File: config.mk
export PLATFORM = ihp-sg13g2
export DESIGN_NAME = ram_arbiter
export DESIGN_NICKNAME = d
export VERILOG_FILES = /design/src/rtl/ram_arbiter_pkg.sv /design/src/rtl/ram_arbiter_rr.sv /design/src/rtl/ram_arbiter.sv
export SDC_FILE = /design/constraint.sdc
export NUM_CORES = 1
export LEC_CHECK = 0
export ABC_AREA = 1
export CAP_MARGIN = 20
export CORE_MARGIN = 20
export CORE_UTILIZATION = 51
export CTS_CLUSTER_DIAMETER = 100
export DETAILED_ROUTE_END_ITERATION = 8
export DONT_BUFFER_PORTS = 1
export PLACE_DENSITY = 0.65
export SYNTH_ARGS = -nofsm -noshare
export SYNTH_HDL_FRONTEND = slang
export SYNTH_HIERARCHICAL = 1
export SYNTH_SLANG_ARGS = --single-unit
export TNS_END_PERCENT = 5
File: constraint.sdc
create_clock -name clk -period 1.2 [get_ports clk]
set_input_delay 0.18 -clock clk [delete_from_list [all_inputs] [get_ports clk]]
set_output_delay 0.18 -clock clk [all_outputs]
set_load 0.02 [all_outputs]
File: src/rtl/ram_arbiter_pkg.sv
// Shared constants and types for the RAM arbiter and its round-robin core.
package ram_arbiter_pkg;

  localparam int unsigned MAX_REQ  = 8;
  localparam int unsigned GNT_ID_W = 3;
  localparam int unsigned CNT_W    = 16;

  typedef logic [GNT_ID_W-1:0] gnt_id_t;

  // Read-return tracking stage: read flag plus the id of the requester it belongs to.
  typedef struct packed {
    logic    rd;
    gnt_id_t id;
  } rd_stage_t;

endpackage

File: src/rtl/ram_arbiter_rr.sv
// rr_arbiter: round-robin arbiter, one-hot grant computed combinationally from the
// request vector and the last-grant pointer.
module rr_arbiter
  import ram_arbiter_pkg::*;
#(
  parameter int unsigned NUM_REQ = 2
) (
  input  logic               clk,
  input  logic               rst,
  input  logic [NUM_REQ-1:0] req,
  output logic [NUM_REQ-1:0] grant_c,
  output gnt_id_t            gnt_id_c,
  output logic               gnt_any_c
);

  localparam int unsigned IDX_W = (NUM_REQ > 1) ? $clog2(NUM_REQ) : 1;
  localparam int unsigned SH_W  = IDX_W + 1;

  logic [IDX_W-1:0]   ptr_q;
  logic [NUM_REQ-1:0] req_m;
  logic [NUM_REQ-1:0] rot_req;
  logic [NUM_REQ-1:0] rot_gnt;
  logic [SH_W-1:0]    sh;

  // Nothing is granted while reset is held.
  assign req_m     = rst ? '0 : req;
  assign gnt_any_c = |req_m;

  // Rotate so bit 0 is the requester right after the last grantee, take the
  // lowest set bit, then rotate the winner back into requester order.
  assign sh      = {1'b0, ptr_q} + SH_W'(1);
  assign rot_req = NUM_REQ'({req_m, req_m} >> sh);
  assign rot_gnt = rot_req & (~rot_req + NUM_REQ'(1));
  assign grant_c = NUM_REQ'(({rot_gnt, rot_gnt} << sh) >> NUM_REQ);

  // One-hot to binary grant id.
  for (genvar b = 0; b < GNT_ID_W; b++) begin : g_enc
    logic [NUM_REQ-1:0] sel;
    for (genvar i = 0; i < NUM_REQ; i++) begin : g_sel
      localparam bit HAS_BIT = ((i >> b) & 1) != 0;
      assign sel[i] = grant_c[i] & HAS_BIT;
    end
    assign gnt_id_c[b] = |sel;
  end

  // Last-grant pointer; reset value makes requester 0 the first winner.
  always_ff @(posedge clk) begin
    if (rst) begin
      ptr_q <= IDX_W'(NUM_REQ - 1);
    end else if (gnt_any_c) begin
      ptr_q <= IDX_W'(gnt_id_c);
    end
  end

endmodule

File: src/rtl/ram_arbiter.sv
// ram_arbiter: shares one RAM port among NUM_REQ requesters with round-robin
// arbitration and routes read data back as a one-hot response strobe.
// Optional feature macro RAM_ARBITER_STATS_EN adds per-requester saturating
// grant counters on output grant_cnt.
module ram_arbiter
  import ram_arbiter_pkg::*;
#(
  parameter int unsigned NUM_REQ    = 2,
  parameter int unsigned ADDR_WIDTH = 8,
  parameter int unsigned DATA_WIDTH = 32,
  parameter int unsigned RDELAY     = 1
) (
  input  logic                          clk,
  input  logic                          rst,
  input  logic [NUM_REQ-1:0]            req_valid,
  input  logic [NUM_REQ-1:0]            req_we,
  input  logic [NUM_REQ*ADDR_WIDTH-1:0] req_addr,
  input  logic [NUM_REQ*DATA_WIDTH-1:0] req_wdata,
  output logic [NUM_REQ-1:0]            req_ready,
  output logic [NUM_REQ-1:0]            rsp_valid,
  output logic [DATA_WIDTH-1:0]         rsp_data,
  output logic                          ram_en,
  output logic                          ram_we,
  output logic [ADDR_WIDTH-1:0]         ram_addr,
  output logic [DATA_WIDTH-1:0]         ram_wdata,
  input  logic [DATA_WIDTH-1:0]         ram_data,
  input  logic                          ram_valid
`ifdef RAM_ARBITER_STATS_EN
  ,
  output logic [NUM_REQ*CNT_W-1:0]      grant_cnt
`endif
);

  logic [NUM_REQ-1:0] grant_c;
  gnt_id_t            gnt_id_c;
  logic               gnt_any_c;
  logic               rsp_hit_c;
  gnt_id_t            rsp_id_c;

  rr_arbiter #(
    .NUM_REQ (NUM_REQ)
  ) u_rr (
    .clk       (clk),
    .rst       (rst),
    .req       (req_valid),
    .grant_c   (grant_c),
    .gnt_id_c  (gnt_id_c),
    .gnt_any_c (gnt_any_c)
  );

  assign req_ready = grant_c;
  assign ram_en    = gnt_any_c;
  assign ram_we    = |(grant_c & req_we);

  // Grant-selected address, AND-OR muxed bit by bit.
  for (genvar a = 0; a < ADDR_WIDTH; a++) begin : g_addr
    logic [NUM_REQ-1:0] col;
    for (genvar i = 0; i < NUM_REQ; i++) begin : g_req
      assign col[i] = grant_c[i] & req_addr[i*ADDR_WIDTH + a];
    end
    assign ram_addr[a] = |col;
  end

  // Grant-selected write data, AND-OR muxed bit by bit.
  for (genvar d = 0; d < DATA_WIDTH; d++) begin : g_wdata
    logic [NUM_REQ-1:0] col;
    for (genvar i = 0; i < NUM_REQ; i++) begin : g_req
      assign col[i] = grant_c[i] & req_wdata[i*DATA_WIDTH + d];
    end
    assign ram_wdata[d] = |col;
  end

  if (RDELAY == 1) begin : g_rd_reg
    rd_stage_t rd_q;

    // Track this cycle's read grant so the RAM return one cycle later can be routed.
    always_ff @(posedge clk) begin
      if (rst) begin
        rd_q <= '0;
      end else begin
        rd_q.rd <= gnt_any_c & ~ram_we;
        rd_q.id <= gnt_id_c;
      end
    end

    assign rsp_hit_c = rd_q.rd & ram_valid & ~rst;
    assign rsp_id_c  = rd_q.id;
  end else begin : g_rd_comb
    assign rsp_hit_c = gnt_any_c & ~ram_we & ram_valid;
    assign rsp_id_c  = gnt_id_c;
  end

  // Steer the response strobe to the requester that issued the read.
  for (genvar i = 0; i < NUM_REQ; i++) begin : g_rsp
    assign rsp_valid[i] = rsp_hit_c & (rsp_id_c == GNT_ID_W'(i));
  end

  assign rsp_data = rsp_hit_c ? ram_data : '0;

`ifdef RAM_ARBITER_STATS_EN
  for (genvar i = 0; i < NUM_REQ; i++) begin : g_cnt
    logic [CNT_W-1:0] cnt_q;

    // Count grants to requester i, holding at all-ones.
    always_ff @(posedge clk) begin
      if (rst) begin
        cnt_q <= '0;
      end else if (grant_c[i] && (cnt_q != '1)) begin
        cnt_q <= cnt_q + CNT_W'(1);
      end
    end

    assign grant_cnt[i*CNT_W +: CNT_W] = cnt_q;
  end
`endif

endmodule

# [Word-level counts from Yosys, hierarchy flattened]
# Cells that the tools add are included.
[classes] n_bitwise=90 mux=2 reduce_logical=43 shifts=2 n_addsub=2
[ops] cell="$and A1 B1 Y1" n=85
[ops] cell="$reduce_or A2 Y1" n=42
[ops] cell="$mux W32" n=1
[ops] cell="$and A2 B2 Y2" n=2
[ops] cell="$shl A4 B2 Y4" n=1
[ops] cell="$shr A4 B2 Y2" n=1
[ops] cell="$logic_not A3 Y1" n=1
[ops] cell="$add A1 B1 Y2 const B" n=1
[ops] cell="$add A2 B1 Y2 const B" n=1
[ops] cell="$mux W2" n=1
[ops] cell="$not A1 Y1" n=2
[ops] cell="$not A2 Y2" n=1
[totals] out_inout_bits=78 reg_bits=3

# [Logic depth before layout (Yosys ltp)]
# Gate-level depths: netlist of the first run.
[logic_depth] depth_word=10 ltp_mapped=7

# [By module]
# Netlist of the first run, hierarchy kept.
[modules_own_cells] mod="ram_arbiter" instances=1 area_per_inst_um2=1830.7 seq_area_each_um2=196.0 cells_per_inst=186
[modules_own_cells] mod="rr_arbiter" instances=1 area_per_inst_um2=203.2 seq_area_each_um2=49.0 cells_per_inst=17

# [Worst setup path after synthesis of the first run]
# Ideal clock, no wire load.
[synth_path] path_kind="input port to output port" from="input port rst" to="output port ram_addr[0]" n_path_buf=2 slack_ns=0.162 arrival_time_ns=0.858 cell_stages=7 t_required_ns=1.020 cell_sequence="inv_4 nand2_2 a21oi_2 buf_1 inv_1 buf_2 o21ai_1"
[synth_between] elab_chain_cells=8
[synth_lines] item="from (decl)" line="ram_arbiter.sv:14" rtl="input logic rst,"
[synth_lines] item="$mux W2 *" line="ram_arbiter_rr.sv:26" rtl="assign req_m = rst ? '0 : req;"
[synth_lines] item="$shr A4 B2 Y2 *" line="ram_arbiter_rr.sv:32" rtl="assign rot_req = NUM_REQ'({req_m, req_m} >> sh);"
[synth_lines] item="$not A2 Y2" line="ram_arbiter_rr.sv:33" rtl="assign rot_gnt = rot_req & (~rot_req + NUM_REQ'(1));"
[synth_lines] item="$add A2 B1 Y2" line="ram_arbiter_rr.sv:33"
[synth_lines] item="$and A2 B2 Y2 *" line="ram_arbiter_rr.sv:33"
[synth_lines] item="$shl A4 B2 Y4 *" line="ram_arbiter_rr.sv:34" rtl="assign grant_c = NUM_REQ'(({rot_gnt, rot_gnt} << sh) >> NUM_REQ);"
[synth_lines] item="via gnt_id_c[0]" line="ram_arbiter.sv:35" rtl="gnt_id_t gnt_id_c;"
[synth_lines] item="$and A1 B1 Y1 *" line="ram_arbiter.sv:59" rtl="assign col[i] = grant_c[i] & req_addr[i*ADDR_WIDTH + a];"
[synth_lines] item="$reduce_or A2 Y1 *" line="ram_arbiter.sv:61" rtl="assign ram_addr[a] = |col;"
[synth_lines] item="to (decl)" line="ram_arbiter.sv:24" rtl="output logic [ADDR_WIDTH-1:0] ram_addr,"
# Mark *: on every way through the listed nets, which the timed path passes. The rest lies on a longest branch.

# [Worst setup path after layout of the first run]
[layout_path] from="register u_rr.ptr_q" to="output port ram_addr[7]"
[layout_between] elab_chain_cells=8
[layout_lines] item="from (decl)" line="ram_arbiter_rr.sv:19" rtl="logic [IDX_W-1:0] ptr_q;"
[layout_lines] item="from (signal assigned)" line="ram_arbiter_rr.sv:49" rtl="ptr_q <= IDX_W'(NUM_REQ - 1);"
[layout_lines] item="from (signal assigned)" line="ram_arbiter_rr.sv:51" rtl="ptr_q <= IDX_W'(gnt_id_c);"
[layout_lines] item="$add A1 B1 Y2 *" line="ram_arbiter_rr.sv:31" rtl="assign sh = {1'b0, ptr_q} + SH_W'(1);"
[layout_lines] item="$shr A4 B2 Y2" line="ram_arbiter_rr.sv:32"
[layout_lines] item="$not A2 Y2" line="ram_arbiter_rr.sv:33"
[layout_lines] item="$add A2 B1 Y2" line="ram_arbiter_rr.sv:33"
[layout_lines] item="$and A2 B2 Y2" line="ram_arbiter_rr.sv:33"
[layout_lines] item="$shl A4 B2 Y4 *" line="ram_arbiter_rr.sv:34"
[layout_lines] item="$and A1 B1 Y1" line="ram_arbiter.sv:59"
[layout_lines] item="$reduce_or A2 Y1 *" line="ram_arbiter.sv:61"
# Every way passes the cells marked *; elsewhere a longest branch is shown, timed or not.

==> results of run 1 <==
==> repair_timing <==
| action | CTS | global route |
|---|---|---|
| setup buffers | 3 | 1 |
| pin swaps | 1 | 2 |
| hold buffers | 0 | 0 |
| setup endpoints to repair | 27 | 38 |
| gates resized for setup | 6 | 9 |
==> state kept, by name, indices dropped and copies added, names as in the netlist <==
register,flops
rsp_id_c,3
g_rd_reg.rd_q,1
u_rr/ptr_q,1
==> cell families (layout without fill, tap and decap cells) <==
| kind of cell | Yosys count | after routing | synth area share [%] |
|---|---|---|---|
| buffers and inverters | 63 | 117 | 25.8 |
| DFF | 5 | 5 | 12.0 |
| and+or+nand+nor | 89 | 89 | 41.4 |
| other | 3 | 7 | 1.07 |
| AOI/OAI and AO/OA | 43 | 43 | 19.7 |
==> through the flow <==
step	instance area [um^2]	setup TNS, ns	util [%]
final	2550	0	71.7
after global routing	2550	-0.612	71.7
after CTS	2490	0	69.9
after detailed placement	2410	-0.00523	67.7
after global placement	2410	0	67.5
after floorplan	2060	0	-
==> cell usage after synthesis, drive strengths merged <==
cell type  count  area share [%]
nand2b         1            0.45
o21ai         41              18
nand2         48              18
nor3           2            0.89
buf           16              12
a21oi          2             1.4
nor2b         35              21
nor2           1            0.36
inv           47              13
nand3          2            0.89
tiehi          2            0.71
tielo          1            0.36
dfrbpq         5              12
==> power groups by stage <==
stage / logic (uW) / registers [uW] / clock network [uW]
6_report: 325 / 237 / 94.9
5_1_grt: 349 / 237 / 104
4_1_cts: 316 / 237 / 93.3
3_5_place_dp: 307 / 239 / 0
3_3_place_gp: 298 / 238 / 0
2_1_floorplan: 220 / 238 / 0
==> layer usage <==
| metal | track usage, % | vias to the layer above | share of wire (%) |
|---|---|---|---|
| Metal1 | - | 710 | - |
| Metal2 | 26.6 | 596 | 51 |
| Metal3 | 16.3 | 44 | 46 |
| Metal4 | 0 | 0 | 3.0 |
| Metal5 | 0 | - | 0 |
==> worst max path at each step <==
stage,startpoint,endpoint,slack (ns)
after floorplan,rst,ram_addr[0],0.16
after global placement,u_rr/ptr_q,ram_addr[7],0.14
after detailed placement,u_rr/ptr_q,ram_addr[7],-0.005
after CTS,g_rd_reg.rd_q[3],rsp_data[3],0.0008
after global routing,g_rd_reg.rd_q[3],rsp_data[3],-0.05
final,u_rr/ptr_q,ram_addr[7],0.04
==> worst reg2reg max path, stage delays in order (launching register included) <==
cell and delay (ns):
sg13g2_dfrbpq_2 0.21, sg13g2_a21oi_2 0.07, sg13g2_buf_1 0.15, sg13g2_nor2b_1 0.12
==> final cells by class <==
type	instances	area [um^2]
fill	177	1010
clock inverter	1	5.44
clock buffer	3	27.2
timing repair buffer	66	708
multi-input combinational	132	1250
tie	7	50.8
sequential	5	247
inverter	47	270
==> results.md, run 1 <==
- Starting density of the core: between 50 and 60%
- Die outline width: around 100 um
- Most numerous cell on the critical path: sg13g2_buf_8
- Maximum number of pins on one net before global-route repair: 9
- RSZ-0062 raised after global routing: yes
- WL Metal3: between 3000 and 4000 um
- Logic pwr share: roughly 50%
- Synthesis-to-layout area growth: 25.6%
- Critical path buffers and inverters: 6
- Number of max-fanout violations in the final report: 0
- Final WS setup: 0.0363 ns
- Clock period minus final worst setup slack: between 1 and 1.5 ns
- Count of max-cap constraint violations: 0
- Timing-limited maximum frequency: ~860 MHz
- DRT iter0 DRCs: between 50 and 60
- CTS sink cnt: 5
- Hold Slack: just over 0.08 ns
- Global router's overall resource usage: 10.4%
- Power Total: about 660 uW
- Die area: about 11000 um^2
- Hold Crit Endpoint: rsp_id_c[0]
- Number of global-route vias before repair: roughly 1.3k
- Clock tree from TritonCTS: built
- Remaining max-slew budget at the tightest pin: around 89%
- Clk pin slew, worst setup/hold paths: 0.04 ns
- Critical path's largest stage delay: approximately 0.21 ns
- Clock power share: 14.5%
- Critical Path Fanout Max: 8
- Site row count: 15
- Synthesized instance count: approximately 200
- First drt pass iteration count: 4
- Worst setup slack for register-to-register paths: 0.53 ns
- Reg2reg end: rsp_id_c[0]
- Most frequent cells in the layout: 44 x sg13g2_inv_1, 43 x sg13g2_nand2_1, 41 x sg13g2_o21ai_1
- Max VDD drop: around 2.2 mV
- Element type at the critical path end: output port
- Worst skew pair latency: approximately 0.15 ns
- Area of the mapped netlist: between 2000 and 2500 um^2
- Yosys warning count: 4
- Number of setup violations in the final report: 0
- Remaining global-route overflow: 0
- Final layout net count: about 380
- CTS buffer count: 3
- Number of antenna violations at the first check in global routing: 0
- Ordered list of cells on the worst path: inv_4, a21oi_2, buf_8, buf_8, buf_16, buf_1, nand2_2, o21ai_1, buf_2
- Clock tree buffer depth: 2
- I/O pin cnt: about 200
- First-pass GRT wire length: between 10000 and 15000 um
- Number of max-slew violations in the final report: 0
- Power density cells: 257 nW/um^2
- Metal2 routed wirelength after detailed routing: 4260 um
- Worst Path Required: a little over 1 ns
- Share of post-route cells with drive strength above 1: a little over a third
- Category of the critical setup timing path: flop to output port
- Switch share: about a third
- NetSw: between 200 and 250 uW
- Total DRC errors in the routed layout: 0
- FF+latch count, synth: 5
- Vias per cell: around 5.2
- Hold path startpoint: rst
- HPWL after DPL: 7870 um
- Tap cell count: 0
- Nature of the critical path startpoint: flop
- Post-detailed-route count of antenna-violating nets: 0
- Internal power: 431 uW
- Fin cells: about 260
- Portion of the post-synthesis area used by sequential elements: about an eighth
- Top delay family on crit path: buffers and inverters
- Routed wire length per instance: between 30 and 40 um
- Skew final: 0.00798 ns
- Leakage Power: between 0.08 and 0.09 uW
- Number of hold violations in the final report: 0
- Most common library cell in the layout ignoring fill and taps: sg13g2_inv_1
- Post-detailed-routing wire length: ~8400 um
- Least-Margin Pin Slew: approximately 0.28 ns
- Vias after detailed routing: ~1.4k
- Worst r2r path cells: 3
- Critical path data arrival time: around 0.98 ns
- Routability congestion estimate from global placement: between 0.6 and 0.7
- Die H: ~100 um
- Post-Place Setup Slack: -0.00523 ns
- Total number of cells along the worst setup path: 9
- Critical register-to-register path startpoint: u_rr/ptr_q
- Number of distinct library cell variants in the gate-level netlist after synthesis: 20
- Diode insertion count for antenna repair: 0
- Worst min-delay path class: input pin to flop
- Placeable core region: approximately 3600 um^2
- Sequential share of power: between 30% and 40%
- Min-Delay Path Depth: 1
- Fin crit share: just under 100%
- Outcome: finished, final reports clean
- Syn Area/Cell: about 10 um^2
- Total of buffers placed on input and output ports: 0
- H-tree depth reported by CTS: 1
- Buffer cell driving the clock tree root: sg13g2_buf_2
- Placed Cells: 253
- Metal4 Routed Length: around 250 um
- Slowest stage cell on the critical path: sg13g2_dfrbpq_2
Power figures use the tool's default switching activity.
==> run 2: changes to the inputs <==
ABC_AREA = 0   (was 1)
CORE_AREA = 20 20 83 86   (was default)
CORE_MARGIN = default   (was 20)
CORE_UTILIZATION = default   (was 51)
DIE_AREA = 0 0 103 106   (was default)
PLACE_DENSITY = default   (was 0.65)
==> results.md, run 2 <==
- Outcome: finished, final reports clean
- FF+latch count, synth: 5
- Routed wire length per instance: approximately 41 um
- Clock power share: ~16%
- First-pass GRT wire length: roughly 11000 um
- Die H: approximately 110 um
- Number of hold violations in the final report: 0
- Critical Path Fanout Max: 8
- Count of max-cap constraint violations: 0
- Total DRC errors in the routed layout: 0
- Primary flip-flop cell chosen by synthesis mapping: sg13g2_dfrbpq_1
- Most area-hungry cell type in the Yosys netlist: sg13g2_a22oi_1
- Post-detailed-routing wire length: approximately 8300 um
- Critical path buffers and inverters: 3
- Post-detailed-route count of antenna-violating nets: 0
- Routability congestion estimate from global placement: ~0.80
- NetSw: ~210 uW
- Most common library cell in the layout ignoring fill and taps: sg13g2_inv_1
- Number of global-route vias before repair: about 1.2k
- Power Total: around 570 uW
- Skew final: 0.000196 ns
- Final layout net count: 324
- Portion of the post-synthesis area used by sequential elements: 12.8%
- Share of synthesized cell area in and, or, nand and nor gates: a little over a quarter
- Remaining max-slew budget at the tightest pin: 89.8%
- Element type at the critical path end: output port
- Number of antenna violations at the first check in global routing: 0
- Diode insertion count for antenna repair: 0
- Yosys top cell area share: 23.3%
- Buffer cell driving the clock tree root: sg13g2_buf_2
- Largest family of logic cells by synthesized area: buffers and inverters
- Leakage Power: roughly 0.12 uW
- Critical path's largest stage delay: 0.20 ns
- Global router's overall resource usage: 9.64%
- Syn Area/Cell: a little over 10 um^2
- Cell types with the highest counts after synthesis: 75 x sg13g2_inv_1, 41 x sg13g2_a22oi_1, 30 x sg13g2_nor2_2, 8 x sg13g2_buf_2
- Post-detailed-placement cell area: approximately 1900 um^2
- Worst min-delay path class: input pin to flop
- Nature of the critical path startpoint: flop
- Most frequent cells in the layout: 59 x sg13g2_inv_1, 41 x sg13g2_a22oi_1, 30 x sg13g2_nor2_2
- Top delay family on crit path: buffers and inverters
- Vias per cell: 5.90
- Share of the core filled with cells in the final layout: 54.4%
- Remaining global-route overflow: 0
- Worst skew pair latency: roughly 0.14 ns
- Tap cell count: 0
- Ordered list of cells on the worst path: nand2_1, and2_2, buf_4, buf_2, a22oi_1, inv_1
- Number of max-slew violations in the final report: 0
- Least-Margin Pin Slew: around 0.26 ns
- DRT iter0 DRCs: 60
- Yosys warning count: 4
- Cell types occupying the most area after synthesis: sg13g2_a22oi_1 23%, sg13g2_inv_1 21%, sg13g2_nor2_2 17%, sg13g2_dfrbpq_1 13%, sg13g2_buf_16 7.1%
- Die area: roughly 11000 um^2
- Switch share: about 37%
- Complex-gate fraction of the synthesized area: approximately a quarter
- Maximum number of pins on one net before global-route repair: 10
- Power density cells: 277 nW/um^2
- Vias after detailed routing: 1203
- Clock tree buffer depth: 2
- Fin area: ~2100 um^2
- Internal power: ~360 uW
- First drt pass iteration count: 4
- I/O pin cnt: approximately 200
- Count leader, synth: sg13g2_inv_1
- Number of setup violations in the final report: 0
- Max FFs per register: 3
- Worst Path Required: roughly 1 ns
- Slowest stage cell on the critical path: sg13g2_dfrbpq_1
- Share of post-route cells with drive strength above 1: a little over a third
- Synthesized instance count: between 150 and 200
- CTS buffer count: 3
- Fin crit share: ~96%
- CTS sink cnt: 5
- Category of the critical setup timing path: flop to output port
- Site row count: 16
- Starting density of the core: between 50% and 60%
- Max VDD drop: roughly 1.8 mV
- H-tree depth reported by CTS: 1
- HPWL after DPL: approximately 7500 um
- Number of distinct library cell variants in the gate-level netlist after synthesis: 20
- Placeable core region: 3770 um^2
- Sequential share of power: between 40% and 50%
- Multiplexer share of the synthesized area: 0%
- Area of the mapped netlist: 1910 um^2
- Clk pin slew, worst setup/hold paths: around 0.03 ns
- Total of buffers placed on input and output ports: 0
- Number of max-fanout violations in the final report: 0
- Clock period minus final worst setup slack: 1.15 ns
- Synthesis-to-layout area growth: 7.31%
- Clock tree from TritonCTS: built
- Die outline width: just over 100 um
- Post-synthesis share of cell area spent on xor and xnor gates: 0%
- Timing-limited maximum frequency: ~870 MHz
- Critical path data arrival time: roughly 0.97 ns
- Logic pwr share: between 40% and 50%
- Hold buffers post-CTS: 0
[run 2: path summary, 6_finish.rpt]
path | slack [ns] | cells past startpoint | endpoint | start
worst min register to register | 0.40 | 2 | u_rr/ptr_q | u_rr/ptr_q
worst max register to register | 0.37 | 6 | g_rd_reg.rd_q[3] | u_rr/ptr_q
worst min-delay path | 0.09 | 1 | rsp_id_c[0] | rst
worst max-delay path | 0.05 | 6 | ram_wdata[8] | u_rr/ptr_q
[run 2: cell type report]
| type | instances | area [um^2] |
|---|---|---|
| Inverter | 75 | 439 |
| Fill cell | 230 | 1720 |
| Clock inverter | 1 | 5.44 |
| Tie cell | 7 | 50.8 |
| Sequential cell | 5 | 245 |
| Clock buffer | 3 | 27.2 |
| Multi-Input combinational cell | 90 | 976 |
| Timing Repair Buffer | 23 | 308 |
[run 2: cell families (layout without fill, tap and decap cells)]
group	count (synthesis)	after routing
other	3	7
AO/OA/AOI/OAI	43	43
buffers and inverters	92	102
AND/OR/NAND/NOR	47	47
flip-flops	5	5
[run 2: what timing repair did]
action / in CTS / in global routing
pin swaps: 0 / 1
endpoints found under the hold margin: 0 / 0
setup buffers: 0 / 3
setup endpoints to repair: 8 / 30
resized for setup: 3 / 21
[run 2: power by group through the flow]
stage | clock (uW) | combinational, uW | sequential [uW]
after floorplan | 0 | 186 | 237
after global placement | 0 | 222 | 237
after detailed placement | 0 | 227 | 238
after CTS | 95.3 | 229 | 235
after global routing | 103 | 258 | 236
final | 91.8 | 240 | 235
[run 2: per-stage QoR]
step	setup TNS, ns	hold slack (ns)	setup slack, ns	cells
finish	0	0.0876	0.0537	204
global route	-0.00553	0.0804	-0.00391	204
CTS	0	0.0843	0.00616	201
detailed placement	0	0.238	0.104	197
global placement	0	0.238	0.134	197
floorplan	0	0.233	0.153	194
[run 2: layer usage]
| layer | share of wire (%) | wire length (um) | global-route usage [%] |
|---|---|---|---|
| Metal2 | 46 | 3820 | 22.5 |
| Metal3 | 50 | 4150 | 16.3 |
| Metal4 | 4.1 | 342 | 0.736 |
| Metal5 | 0 | 0 | 0 |
==> run 3: changes to the inputs <==
HOLD_SLACK_MARGIN = 0.1   (was default)
clock period = 1.4 ns   (was 1.2 ns; I/O delays follow)
==> results.md, run 3 (same netlist as run 2, synthesis figures left out) <==
- Buffer cell driving the clock tree root: sg13g2_buf_2
- Fin cells: roughly 200
- Tap cell count: 0
- Clock tree buffer depth: 2
- Final TNS setup: 0 ns
- Site row count: 16
- Most common library cell in the layout ignoring fill and taps: sg13g2_inv_1
- Max VDD drop: between 1 and 1.5 mV
- Placed Cells: 197
- Total DRC errors in the routed layout: 0
- CTS sink cnt: 5
- Most numerous cell on the critical path: sg13g2_buf_4
- Vias per cell: between 5 and 6
- Fin crit share: ~93%
- Skew final: 0.0000561 ns
- Sequential share of power: a little over two fifths
- NetSw: 175 uW
- Global router's overall resource usage: 9.63%
- RSZ-0062 raised after global routing: no
- Critical path data arrival time: around 1.1 ns
- Post-detailed-route count of antenna-violating nets: 0
- Die area: roughly 11000 um^2
- CTS buffer count: 3
- Maximum number of pins on one net before global-route repair: 10
- Total of buffers placed on input and output ports: 0
- Worst skew pair latency: around 0.14 ns
- Logic pwr share: 40.0%
- Critical Path Fanout Max: 8
- Count of max-cap constraint violations: 0
- H-tree depth reported by CTS: 1
- Remaining max-slew budget at the tightest pin: between 80 and 90%
- Die outline width: 103 um
- Placeable core region: 3770 um^2
- Routability congestion estimate from global placement: between 0.7 and 0.8
- Worst min-delay path class: input pin to flop
- Leakage Power: around 0.12 uW
- Synthesis-to-layout area growth: 0.190%
- First drt pass iteration count: 4
- Number of hold violations in the final report: 0
- Critical path's largest stage delay: roughly 0.17 ns
- Number of max-slew violations in the final report: 0
- Outcome: finished, final reports clean
- Starting density of the core: between 50% and 60%
- Clock tree from TritonCTS: built
- Routed wire length per instance: 40.3 um
- Top delay family on crit path: buffers and inverters
- First-pass GRT wire length: between 10000 and 15000 um
- Number of global-route vias before repair: 1148
- Switch share: between 30% and 40%
- Number of antenna violations at the first check in global routing: 0
- Power density cells: approximately 240 nW/um^2
- Timing-limited maximum frequency: between 700 and 800 MHz
- Number of setup violations in the final report: 0
- Final layout net count: between 300 and 400
- Post-detailed-routing wire length: between 8000 and 9000 um
- I/O pin cnt: ~200
- Nature of the critical path startpoint: flop
- Remaining global-route overflow: 0
- Clock power share: between 15 and 20%
- HPWL after DPL: around 7600 um
- Vias after detailed routing: roughly 1.2k
- Max FFs per register: 3
- Worst Path Required: 1.19 ns
- Ordered list of cells on the worst path: nand3b_1, buf_4, buf_4, buf_4, buf_4, buf_4, nor2_2
- Diode insertion count for antenna repair: 0
- Category of the critical setup timing path: flop to output port
- Most frequent cells in the layout: 76 x sg13g2_inv_1, 41 x sg13g2_a22oi_1, 30 x sg13g2_nor2_2
- Share of the core filled with cells in the final layout: approximately half
- Element type at the critical path end: output port
- Share of post-route cells with drive strength above 1: 22.9%
- Internal power: 292 uW
- Die H: approximately 110 um
- Number of max-fanout violations in the final report: 0
- Slowest stage cell on the critical path: sg13g2_dfrbpq_1
- Clock period minus final worst setup slack: 1.31 ns
- DRT iter0 DRCs: 68
- Least-Margin Pin Slew: 0.257 ns
- Hold Slack: between 0.1 and 0.15 ns
- Number of filler cells placed in the layout: roughly 240
- Clk pin slew, worst setup/hold paths: ~0.040 ns
- Critical path buffers and inverters: 5
-- run 3: cell types whose count changed in the layout (fill, tap and decap cells not counted) --
cell / delta
sg13g2_and2_1: +1
sg13g2_and2_2: -1
sg13g2_buf_1: +4
sg13g2_buf_2: -1
sg13g2_buf_4: -2
sg13g2_buf_8: -4
sg13g2_inv_1: +17
sg13g2_inv_2: -17
-- run 3: power groups by stage --
stage | Combinational [uW] | Clock (uW) | Sequential (uW)
after floorplan | 159 | 0 | 203
after global routing | 201 | 91.0 | 202
after global placement | 179 | 0 | 203
after CTS | 185 | 80.7 | 202
final | 187 | 78.7 | 202
after detailed placement | 184 | 0 | 204
-- run 3: path summary, 6_finish.rpt --
kind,start,to,slack (ns),depth (start not counted)
worst max-delay path,g_rd_reg.rd_q[3],rsp_data[9],0.09,7
worst min-delay path,rst,rsp_id_c[0],0.12,1
worst max register to register,u_rr/ptr_q,g_rd_reg.rd_q[3],0.47,5
worst min register to register,u_rr/ptr_q,u_rr/ptr_q,0.40,2
-- run 3: worst reg2reg max path: cells and delay by family, from the launching register on --
family	cells	stage delay, ns
buf+inv	1	0.17
flops	1	0.20
simple gates	3	0.33
compound gates	1	0.12
-- run 3: area by class of cell --
type / count / area (um^2) / share of cell area (%)
multi-input combinational: 90 / 974 / 50.9
inverter: 75 / 408 / 21.3
sequential: 5 / 245 / 12.8
timing repair buffer: 20 / 205 / 10.7
tie: 7 / 50.8 / 2.65
clock buffer: 3 / 27.2 / 1.42
clock inverter: 1 / 5.44 / 0.284
-- run 3: repair_timing --
item,4_1_cts,5_1_grt
setup buffers,0,0
hold endpoints to repair,0,0
hold buffers,0,0
setup endpoints to repair,0,17
resized for setup,0,3
-- run 3: routing by layer --
layer	GRT usage, %	share of wire [%]	wire length [um]	vias up
Metal5	0	0	0	-
Metal4	0.230	4.8	391	0
Metal3	16.5	50	4070	67
Metal2	22.7	45	3650	536
Metal1	-	-	-	585
-- run 3: metrics by stage --
step / cell area (um^2) / setup WS, ns / power, uW
6_report: 1920 / 0.0944 / 467
3_5_place_dp: 1870 / 0.128 / 388
3_3_place_gp: 1860 / 0.208 / 382
2_1_floorplan: 1940 / 0.293 / 362
4_1_cts: 1910 / 0.0314 / 467
5_1_grt: 1920 / 0.0256 / 494
